$ cat src/rtl/dac_arbiter.sv
// rtl/dac_arbiter.sv - two-requester (loop/cpu) arbiter in front of one DAC SPI master
`timescale 1ns/1ps
module dac_arbiter #(
  parameter int DAC_WID      = 24,
  parameter int LOCK_TIMEOUT = 1000,
  parameter int TIMER_WID    = 16
) (
  input  logic               clk,
  input  logic               rst_L,
  input  logic               loop_arm,
  input  logic               loop_ss,
  input  logic               loop_lock,
  input  logic [DAC_WID-1:0] loop_to_dac,
  output logic [DAC_WID-1:0] loop_from_dac,
  output logic               loop_finished,
  output logic               loop_granted,
  input  logic               cpu_arm,
  input  logic               cpu_ss,
  input  logic               cpu_lock,
  input  logic [DAC_WID-1:0] cpu_to_dac,
  output logic [DAC_WID-1:0] cpu_from_dac,
  output logic               cpu_finished,
  output logic               cpu_granted,
  output logic               mst_arm,
  output logic               mst_ss,
  output logic [DAC_WID-1:0] mst_to_dac,
  input  logic [DAC_WID-1:0] mst_from_dac,
  input  logic               mst_finished,
  output logic               lock_timeout
);

  typedef enum logic [1:0] {
    S_IDLE       = 2'd0,
    S_GRANT_LOOP = 2'd1,
    S_GRANT_CPU  = 2'd2,
    S_HANDOVER   = 2'd3
  } state_t;

  localparam logic [TIMER_WID-1:0] C_WD_LAST = TIMER_WID'(LOCK_TIMEOUT - 1);

  state_t               r_state;
  logic                 r_last_cpu;
  logic [TIMER_WID-1:0] r_wd;
  logic                 r_lock_timeout;
  logic [DAC_WID-1:0]   r_loop_from_dac;
  logic [DAC_WID-1:0]   r_cpu_from_dac;

  logic w_loop_g;
  logic w_cpu_g;
  logic w_arm;
  logic w_lock;

  // Outputs are decoded from the state register, so the asynchronous reset
  // drops the master interface immediately.
  assign w_loop_g = (r_state == S_GRANT_LOOP);
  assign w_cpu_g  = (r_state == S_GRANT_CPU);
  assign w_arm    = (w_loop_g & loop_arm)  | (w_cpu_g & cpu_arm);
  assign w_lock   = (w_loop_g & loop_lock) | (w_cpu_g & cpu_lock);

  assign mst_arm    = w_arm;
  assign mst_ss     = (w_loop_g & loop_ss) | (w_cpu_g & cpu_ss);
  assign mst_to_dac = w_loop_g ? loop_to_dac : (w_cpu_g ? cpu_to_dac : '0);

  assign loop_granted  = w_loop_g;
  assign cpu_granted   = w_cpu_g;
  assign loop_finished = w_loop_g & mst_finished;
  assign cpu_finished  = w_cpu_g & mst_finished;
  assign loop_from_dac = r_loop_from_dac;
  assign cpu_from_dac  = r_cpu_from_dac;
  assign lock_timeout  = r_lock_timeout;

  always_ff @(posedge clk or negedge rst_L) begin
    if (!rst_L) begin
      r_state         <= S_IDLE;
      r_last_cpu      <= 1'b1;
      r_wd            <= '0;
      r_lock_timeout  <= 1'b0;
      r_loop_from_dac <= '0;
      r_cpu_from_dac  <= '0;
    end else begin
      r_lock_timeout <= 1'b0;
      case (r_state)
        S_IDLE: begin
          // On a tie, the requester that did not hold the DAC last wins.
          if (loop_arm && (!cpu_arm || r_last_cpu)) begin
            r_state    <= S_GRANT_LOOP;
            r_last_cpu <= 1'b0;
          end else if (cpu_arm) begin
            r_state    <= S_GRANT_CPU;
            r_last_cpu <= 1'b1;
          end
        end
        S_GRANT_LOOP, S_GRANT_CPU: begin
          if (w_arm) begin
            r_wd <= '0;
          end else if (w_lock) begin
            // Counter never passes LOCK_TIMEOUT-1: reaching the limit releases.
            if (r_wd >= C_WD_LAST) begin
              r_state        <= S_HANDOVER;
              r_wd           <= '0;
              r_lock_timeout <= 1'b1;
            end else begin
              r_wd <= r_wd + TIMER_WID'(1);
            end
          end else begin
            r_state <= S_HANDOVER;
            r_wd    <= '0;
          end
        end
        S_HANDOVER: r_state <= S_IDLE;
        default:    r_state <= S_IDLE;
      endcase
      if (w_loop_g && mst_finished) r_loop_from_dac <= mst_from_dac;
      if (w_cpu_g && mst_finished)  r_cpu_from_dac  <= mst_from_dac;
    end
  end

endmodule
$ cat config.mk
export PLATFORM = ihp-sg13g2
export DESIGN_NAME = dac_arbiter
export DESIGN_NICKNAME = d
export VERILOG_FILES = /design/src/rtl/dac_arbiter.sv
export SDC_FILE = /design/constraint.sdc
export NUM_CORES = 1
export LEC_CHECK = 0
export BUFFER_PORTS_ARGS = -buffer_cell sg13g2_buf_2
export CAP_MARGIN = 10
export CORE_MARGIN = 25
export CORE_UTILIZATION = 47
export CTS_BUF_LIST = sg13g2_buf_4 sg13g2_buf_8 sg13g2_buf_16
export DETAILED_ROUTE_END_ITERATION = 8
export GPL_ROUTABILITY_DRIVEN = 1
export PLACE_DENSITY = 0.82
export RECOVER_POWER = 100
export SYNTH_ARGS = -nofsm -noshare
export SYNTH_HDL_FRONTEND = slang
export SYNTH_SLANG_ARGS = --single-unit
$ cat constraint.sdc
create_clock -name clk -period 1.29 [get_ports clk]
set_clock_uncertainty 0.1 [all_clocks]
set_input_delay 0.0645 -clock clk [delete_from_list [all_inputs] [get_ports clk]]
set_output_delay 0.0645 -clock clk [all_outputs]
set_load 0.005 [all_outputs]
==> results.json, run 1 <==
{
  "drtIter0Drc": 139,
  "synth_xor_area_share_pct": 2.52,
  "nNetsFinal": 574,
  "num_io_pins": 160,
  "vias_per_cell": 5.94,
  "outcome": "complete, but fails checks",
  "finalSetupViolCount": 44,
  "gr-total-overflow": 0,
  "cts.sinks": 62,
  "antenna_found_initial": 0,
  "grt_pass1_vias": 2975,
  "yosys.cell_types.count": 26,
  "yosys_warnings": 1,
  "pre_cts_slack_ps": 112,
  "end_kind": "output port",
  "start_util_pct": 48.7,
  "fill_cells": 390,
  "grt_pass1_wl_um": 25200,
  "drt_pass1_iterations": 4,
  "dp_hpwl_um": 11500,
  "synth_comb_area_leader": "multiplexers",
  "yosysSeqAreaShare_pct": 58.7,
  "cts_buffer_depth": 2,
  "clk_latency_ps": 450,
  "gp_congestion": 0.636,
  "h-tree-depth": 4,
  "clock-root-buffer": "buf_4",
  "yosysTopAreaCell": "dfrbpq_1",
  "drc": 0,
  "die_w_um": 155,
  "hold_viol_final": 0,
  "r2r_setup_slack_ps": -50,
  "fmax_ghz": 0.734,
  "cts.clk_slew.worst_paths_ps": 30,
  "dieArea_sq_um": 24000,
  "cts_tree": "built",
  "placed_area_sq_um": 6740,
  "synthSimpleGateAreaFrac_pct": 6.83,
  "critPathKind": "reg -> out",
  "core_area_sq_um": 10600,
  "fin_setup_tns_ps": -1320,
  "maxCapViolations": 0,
  "worstPathMaxFanout": 4,
  "finalCriticalPeriod_ps": 1360,
  "layout_common_cells": "buf_2 (113), buf_1 (80), dfrbpq_1 (60)",
  "numPortBuffers": 159,
  "peakVddDrop_uv": 9980,
  "drive_gt1_share_pct": 31.8,
  "die_height_um": 155,
  "rsz0062_at_grt": "yes",
  "diodes": 0,
  "pwr_density_cell_nw_per_um2": 1180,
  "slew_viol_final": 0,
  "yosys.area.top_type_share_pct": 58.7,
  "syn_nets": 327,
  "grt.total_usage_pct": 9.90,
  "design_area_sq_um": 8280,
  "failed_checks": "fanout limit, setup timing",
  "tap_cells": 0,
  "syn_area_per_cell_sq_um": 21.0,
  "wl_per_cell_um": 35.5,
  "ys_top_cells_by_area": "dfrbpq_1 (59%), mux2_1 (17%), a22oi_1 (5.7%)",
  "crit_required_ps": 1130,
  "setup_ws_ps": -72.8,
  "final_common_cell": "buf_2",
  "postRouteAntennaNets": 0,
  "syn_area_sq_um": 5180,
  "worst_slew_pin_slew_ps": 357,
  "wl_um": 17500,
  "vias": 2930,
  "std_cell_rows": 27,
  "startpoint_type": "register",
  "timing.slew.headroom_pct": 85.8,
  "muxShareOfSynthArea_pct": 16.8,
  "synth_compound_area_share_pct": 9.06,
  "critPathArrivalTime_ps": 1200,
  "grt_max_degree": 17,
  "synth_seq_cells": 62,
  "p_leak_uw": 0.241,
  "hold_class": "in -> reg",
  "period_share_pct": 106,
  "power.total_uw": 9810,
  "whs_ps": 76.9,
  "drv_fanout": 1,
  "cts_buffers": 17,
  "synth_cells": 246,
  "area_delta_synth_final_pct": 59.9
}
==> cell usage after synthesis, drive strengths merged <==
cell	instances
o21ai	5
xor2	3
or2	3
and2	1
xnor2	6
nand3	3
a21o	1
a22oi	27
nand4	1
inv	33
nor2b	4
nor4	3
mux2	48
nand2	10
nand2b	3
nand3b	1
buf	12
nor3	3
or3	1
nor2	3
dfrbpq	62
a21oi	13
==> routing by layer <==
| layer | wire length, um | GRT usage [%] | vias to the layer above |
|---|---|---|---|
| Metal2 | 9510 | 26.7 | 1431 |
| Metal4 | 659 | 0.267 | 0 |
| Metal3 | 7320 | 14.2 | 99 |
| Metal1 | - | - | 1400 |
| Metal5 | 0 | 0 | - |
==> timing repair <==
action                     CTS  global route
hold endpoints to repair    91             0
hold buffers                31             0
setup endpoints to repair   30            53
gates resized for setup     40             6
pin swaps                    9            14
setup buffers               21             1
==> registers in the layout (all words and copies together), names as in the netlist <==
register       flops
cpu_from_dac      24
loop_from_dac     24
r_state            2
lock_timeout       1
r_last_cpu         1
r_wd              10
==> kinds of logic after synthesis <==
family	count (synthesis)
simple gates	36
buf+inv	45
mux	48
compound gates	46
xor+xnor	9
flops	62
==> layout make-up <==
type	count	area (sq um)	area share, %
multi-input combinational	139	1830	22.1
inverter	33	191	2.30
clock buffer	17	740	8.94
clock inverter	2	10.9	0.131
sequential	62	3040	36.7
timing repair buffer	240	2470	29.8
==> per-stage QoR <==
step                cells  utilization [%]
floorplan             246                -
detailed placement    423             63.4
finish                493             77.9
CTS                   494             78.9
global placement      423             63.4
global route          493             77.9
==> worst max-delay path: stages (launching register included) <==
cell,delay [ps]
dfrbpq_2,200
nor2b_2,130
buf_1,90
nand2_1,120
buf_8,120
inv_4,30
buf_8,60
==> final timing paths <==
| kind | from | end | cells past startpoint |
|---|---|---|---|
| setup / recovery | r_state[0] | loop_finished | 6 |
| hold / removal | mst_from_dac[1] | cpu_from_dac[1] | 3 |
| setup reg to reg | r_state[0] | loop_from_dac[11] | 6 |
| hold reg to reg | r_wd[9] | r_wd[9] | 2 |
| max in group asynchronous | rst_L | cpu_from_dac[1] | 4 |
| min in group asynchronous | rst_L | cpu_from_dac[8] | 2 |
==> power breakdown <==
group	internal, uW	switching, uW
Clock	1900	728
Sequential	3740	354
Combinational	1690	1400
Power figures use the tool's default switching activity.
==> run 2: changes to the inputs <==
--- a/config.mk
+++ b/config.mk
@@ -8,11 +8,11 @@
 export BUFFER_PORTS_ARGS = -buffer_cell sg13g2_buf_2
 export CAP_MARGIN = 10
 export CORE_MARGIN = 25
-export CORE_UTILIZATION = 47
+export CORE_UTILIZATION = 44
 export CTS_BUF_LIST = sg13g2_buf_4 sg13g2_buf_8 sg13g2_buf_16
 export DETAILED_ROUTE_END_ITERATION = 8
 export GPL_ROUTABILITY_DRIVEN = 1
-export PLACE_DENSITY = 0.82
+export PLACE_DENSITY = 0.78
 export RECOVER_POWER = 100
 export SYNTH_ARGS = -nofsm -noshare
 export SYNTH_HDL_FRONTEND = slang
==> run 2 against run 1 <==
Compared with the run above:
- the run still ends with fanout limit, setup timing unresolved
- clock power is essentially flat
- worst hold slack lost 9.7 ps
- cell count grew 2.6%
- non-clock buffer count grew 13
- count of clock-buffer cells in the layout is the same
- combinational power grew 5%
- register-to-register slack gained 100 ps
- core utilization shrank 3.4 points
- sequential cell count is the same
- global-route usage shrank 0.99 points
- largest power group unchanged
==> results.json, run 2 (synthesized netlist as in run 1, its figures left out) <==
{
  "r2r_setup_slack_ps": 50,
  "vias": 2871,
  "slew_viol_final": 0,
  "antenna_found_initial": 0,
  "die_w_um": 158,
  "maxCapViolations": 0,
  "peakVddDrop_uv": 13400,
  "wl_metal3_um": 8590,
  "pwr_density_cell_nw_per_um2": 1160,
  "p_leak_uw": 0.277,
  "pre_cts_slack_ps": 53.3,
  "num_io_pins": 160,
  "worst_hold_path.num_cells": 3,
  "top_layer": "Metal4",
  "failed_checks": "fanout limit, setup timing",
  "grt_pass1_vias": 3070,
  "hold_class": "in -> reg",
  "timing.slew.headroom_pct": 86.4,
  "cts.clk_slew.worst_paths_ps": 30,
  "drv_fanout": 1,
  "startpoint_type": "register",
  "min_to": "cpu_from_dac[20]",
  "rr_startpoint": "r_state[1]",
  "grt_pass1_wl_um": 24400,
  "cts_buffers": 17,
  "hold_viol_final": 0,
  "clk_latency_ps": 450,
  "rsz0062_at_grt": "yes",
  "hp-start": "mst_from_dac[20]",
  "finalSetupViolCount": 29,
  "cts_buffer_depth": 2,
  "final_common_cell": "buf_2",
  "grt.total_usage_pct": 8.91,
  "power.total_uw": 9900,
  "critPathArrivalTime_ps": 1240,
  "cts_tree": "built",
  "crit_required_ps": 1130,
  "final_util_pct": 74.5,
  "diodes": 0,
  "die_height_um": 158,
  "area_delta_synth_final_pct": 64.4,
  "std_cell_rows": 28,
  "wl_um": 16800,
  "tap_cells": 0,
  "metal4WireLength_um": 395,
  "layout_common_cells": "buf_2 (109), buf_1 (91), dfrbpq_1 (60)",
  "r2r_cells": 7,
  "cts.sinks": 62,
  "drtIter0Drc": 172,
  "design_area_sq_um": 8510,
  "worstPathMaxFanout": 5,
  "vias_per_cell": 5.67,
  "start_util_pct": 45.3,
  "dieArea_sq_um": 25100,
  "drive_gt1_share_pct": 31.2,
  "critPathKind": "reg -> out",
  "gp_congestion": 0.641,
  "nNetsFinal": 587,
  "period_share_pct": 109,
  "whs_ps": 67.3,
  "drc": 0,
  "drt_pass1_iterations": 4,
  "numPortBuffers": 159,
  "grt_max_degree": 17,
  "outcome": "complete, but fails checks",
  "fmax_ghz": 0.714,
  "wl_per_cell_um": 33.3,
  "placed_area_sq_um": 6760,
  "finalCriticalPeriod_ps": 1400,
  "core_area_sq_um": 11400,
  "reg2reg_to": "r_wd[3]",
  "gr-total-overflow": 0,
  "setup_ws_ps": -110,
  "drt-metal2-wl_um": 7850,
  "worst_slew_pin_slew_ps": 340,
  "clock-root-buffer": "buf_4",
  "dp_hpwl_um": 11700,
  "h-tree-depth": 4,
  "end_kind": "output port",
  "postRouteAntennaNets": 0
}
[run 2: cell types whose count changed in the layout (fill, tap and decap cells not counted), sizes merged]
cell	before	now
buf	226	239
[run 2: report_power, final]
part / switching [uW] / internal, uW
combinational: 1400 / 1850
clock: 700 / 1900
sequential: 322 / 3740
total: 2430 / 7480
[run 2: metrics by stage]
stage / instances / TNS (ps)
after floorplan: 246 / 0
after global placement: 430 / 0
after detailed placement: 430 / 0
after CTS: 500 / -1360
after global routing: 506 / -4640
final: 506 / -2480
[run 2: area by class of cell]
class	count	area, sq um
Clock buffer	17	740
Clock inverter	2	10.9
Fill cell	461	2920
Inverter	33	191
Multi-Input combinational cell	139	1830
Sequential cell	62	3040
Timing Repair Buffer	253	2710
[run 2: metal layers]
metal | up-vias | track usage (%)
Metal4 | 0 | 0.194
Metal2 | 1382 | 19.9
Metal3 | 68 | 16.0
Metal5 | - | 0
Metal1 | 1421 | -
[run 2: how the worst max path moves through the flow]
| stage | to | slack, ps | cells past startpoint | from |
|---|---|---|---|---|
| floorplan | r_wd[0] | 280 | 5 | r_state[1] |
| global placement | mst_to_dac[15] | 110 | 6 | r_state[1] |
| detailed placement | mst_to_dac[15] | 50 | 6 | r_state[1] |
| CTS | mst_to_dac[3] | -80 | 6 | r_state[1] |
| global route | mst_to_dac[15] | -200 | 6 | r_state[1] |
| finish | mst_to_dac[10] | -110 | 6 | r_state[1] |
[run 2: timing repair]
action	in CTS	in global routing
hold buffers	30	1
endpoints found under the setup margin	30	68
resized for setup	41	14
cloned	0	0
setup buffers	21	6
hold endpoints to repair	76	3
pin swaps	19	14
[run 2: critical path, stage by stage (launching register included)]
cell and delay (ps):
dfrbpq_2 200, nor2b_2 190, buf_8 130, buf_8 70
a22oi_1 70, inv_1 40, buf_2 80
==> run 3: changes to the inputs <==
--- a/config.mk
+++ b/config.mk
@@ -5,14 +5,13 @@
 export SDC_FILE = /design/constraint.sdc
 export NUM_CORES = 1
 export LEC_CHECK = 0
-export BUFFER_PORTS_ARGS = -buffer_cell sg13g2_buf_2
 export CAP_MARGIN = 10
 export CORE_MARGIN = 25
 export CORE_UTILIZATION = 44
 export CTS_BUF_LIST = sg13g2_buf_4 sg13g2_buf_8 sg13g2_buf_16
 export DETAILED_ROUTE_END_ITERATION = 8
+export DONT_BUFFER_PORTS = 1
 export GPL_ROUTABILITY_DRIVEN = 1
-export PLACE_DENSITY = 0.78
 export RECOVER_POWER = 100
 export SYNTH_ARGS = -nofsm -noshare
 export SYNTH_HDL_FRONTEND = slang
==> run 3 against run 2 <==
Compared with the run above:
- the flow finishes with violations (hold timing, fanout limit, setup timing)
- cell count is 33% lower
- critical path type unchanged
- first-iteration DRC count is 7.0% lower
- critical path depth stayed put
- via count fell by 26%
- maximum frequency is 3.0% higher
- combinational power shrank 24%
- worst setup slack better by 41 ps
- sequential cell count unchanged
- count of clock-buffer cells in the layout unchanged
==> results.json, run 3 (synthesized netlist as in run 1, its figures left out) <==
{
  "drtIter0Drc": 160,
  "wl_per_cell_um": 39.5,
  "std_cell_rows": 28,
  "cts_tree": "built",
  "metal4WireLength_um": 191,
  "hold_class": "in -> reg",
  "drt_pass1_iterations": 4,
  "peakVddDrop_uv": 17300,
  "power.total_uw": 9210,
  "startpoint_type": "register",
  "num_io_pins": 160,
  "pwr_density_cell_nw_per_um2": 1280,
  "diodes": 0,
  "outcome": "complete, but fails checks",
  "start_util_pct": 45.3,
  "final_common_cell": "dfrbpq_1",
  "grt.total_usage_pct": 6.92,
  "dieArea_sq_um": 25100,
  "intPower_uw": 7130,
  "grt_pass1_vias": 2291,
  "grt_pass1_wl_um": 18700,
  "nNetsFinal": 418,
  "maxCapViolations": 0,
  "wl_um": 13300,
  "die_height_um": 158,
  "antenna_found_initial": 0,
  "p_comb_share_pct": 26.7,
  "drive_gt1_share_pct": 14.8,
  "gp_congestion": 0.658,
  "grt_max_degree": 63,
  "critPathArrivalTime_ps": 1190,
  "worst_slew_pin_slew_ps": 825,
  "dp_hpwl_um": 9360,
  "fin_setup_tns_ps": -1020,
  "whs_ps": -266,
  "postRouteAntennaNets": 0,
  "p_seq_share_pct": 45.5,
  "setup_ws_ps": -68.9,
  "worstPathMaxFanout": 8,
  "vias_per_cell": 6.28,
  "numPortBuffers": 0,
  "clock-root-buffer": "buf_4",
  "layout_common_cells": "dfrbpq_1 (60), mux2_1 (48), dlygate4sd3_1 (38)",
  "area_delta_synth_final_pct": 39.0,
  "core_area_sq_um": 11400,
  "period_share_pct": 105,
  "cts.clk_slew.worst_paths_ps": 30,
  "rsz0062_at_grt": "yes",
  "h-tree-depth": 4,
  "cts.sinks": 62,
  "vias": 2115,
  "crit_required_ps": 1130,
  "end_kind": "output port",
  "finalCriticalPeriod_ps": 1360,
  "timing.slew.headroom_pct": 67.1,
  "wl_metal3_um": 6950,
  "clk_latency_ps": 460,
  "tap_cells": 0,
  "slew_viol_final": 0,
  "p_leak_uw": 0.349,
  "pwr-share-clk_pct": 27.9,
  "failed_checks": "hold timing, fanout limit, setup timing",
  "gr-total-overflow": 0,
  "hold_viol_final": 2,
  "pre_cts_slack_ps": 71.2,
  "finalSetupViolCount": 27,
  "switching_power_uw": 2080,
  "cts_buffers": 17,
  "critPathKind": "reg -> out",
  "cts_buffer_depth": 2,
  "p_sw_share_pct": 22.6,
  "fmax_ghz": 0.736,
  "drc": 0,
  "drt-metal2-wl_um": 6160,
  "die_w_um": 158,
  "drv_fanout": 2
}
[run 3: cell count changes in the layout (fill, tap and decap cells not counted)]
cell	previous run	this run
buf_16	20	24
buf_2	109	5
buf_1	91	23
buf_8	12	6
buf_4	7	5
inv_2	0	1
dlygate4sd3_1	31	38
inv_4	2	1
[run 3: per-stage QoR]
step                instance area [sq um]  std cells  util [%]
CTS                                  6780        322      59.3
global placement                     5190        253      45.4
global route                         7200        337      63.0
detailed placement                   5190        253      45.4
floorplan                            5180        246         -
finish                               7200        337      63.0
[run 3: critical path, stage by stage, from the launching register on]
cell	delay, ps
dfrbpq_2	200
nor2b_2	160
buf_8	120
buf_16	70
buf_16	60
a22oi_1	60
inv_1	70
[run 3: worst paths after layout]
| path | slack (ps) | startpoint | cells after the start | endpoint |
|---|---|---|---|---|
| max | -70 | r_state[0] | 6 | mst_to_dac[9] |
| min | -270 | cpu_arm | 3 | r_state[1] |
| max reg2reg | 40 | r_state[0] | 8 | r_wd[3] |
| min reg2reg | 190 | r_wd[9] | 2 | r_wd[9] |
| max in group asynchronous | 250 | rst_L | 2 | r_wd[5] |
| min in group asynchronous | 780 | rst_L | 2 | loop_from_dac[21] |
[run 3: final cells by class]
| type | instances | area (sq um) |
|---|---|---|
| Multi-Input combinational cell | 139 | 1830 |
| Timing Repair Buffer | 84 | 1400 |
| Fill cell | 482 | 4230 |
| Sequential cell | 62 | 3040 |
| Clock inverter | 2 | 10.9 |
| Clock buffer | 17 | 740 |
| Inverter | 33 | 187 |
[run 3: power by group through the flow]
| stage | registers [uW] | clock network (uW) | logic, uW |
|---|---|---|---|
| final | 4190 | 2570 | 2460 |
| after floorplan | 4020 | 0 | 1240 |
| after detailed placement | 4260 | 0 | 1470 |
| after global routing | 4300 | 2690 | 2640 |
| after CTS | 4230 | 2610 | 1950 |
| after global placement | 4260 | 0 | 1440 |
[run 3: repair_timing]
action / in CTS / in global routing
hold buffers: 33 / 6
endpoints found under the hold margin: 116 / 72
setup buffers: 17 / 8
cloned: 0 / 0
gates resized for setup: 32 / 24
endpoints found under the setup margin: 30 / 49
pin swaps: 4 / 25
[run 3: routing by layer]
metal | part of all wire [%] | vias up | GRT usage, %
Metal5 | 0 | - | 0
Metal4 | 1.4 | 0 | 0
Metal3 | 52 | 44 | 13.0
Metal2 | 46 | 983 | 14.7
Metal1 | - | 1088 | -
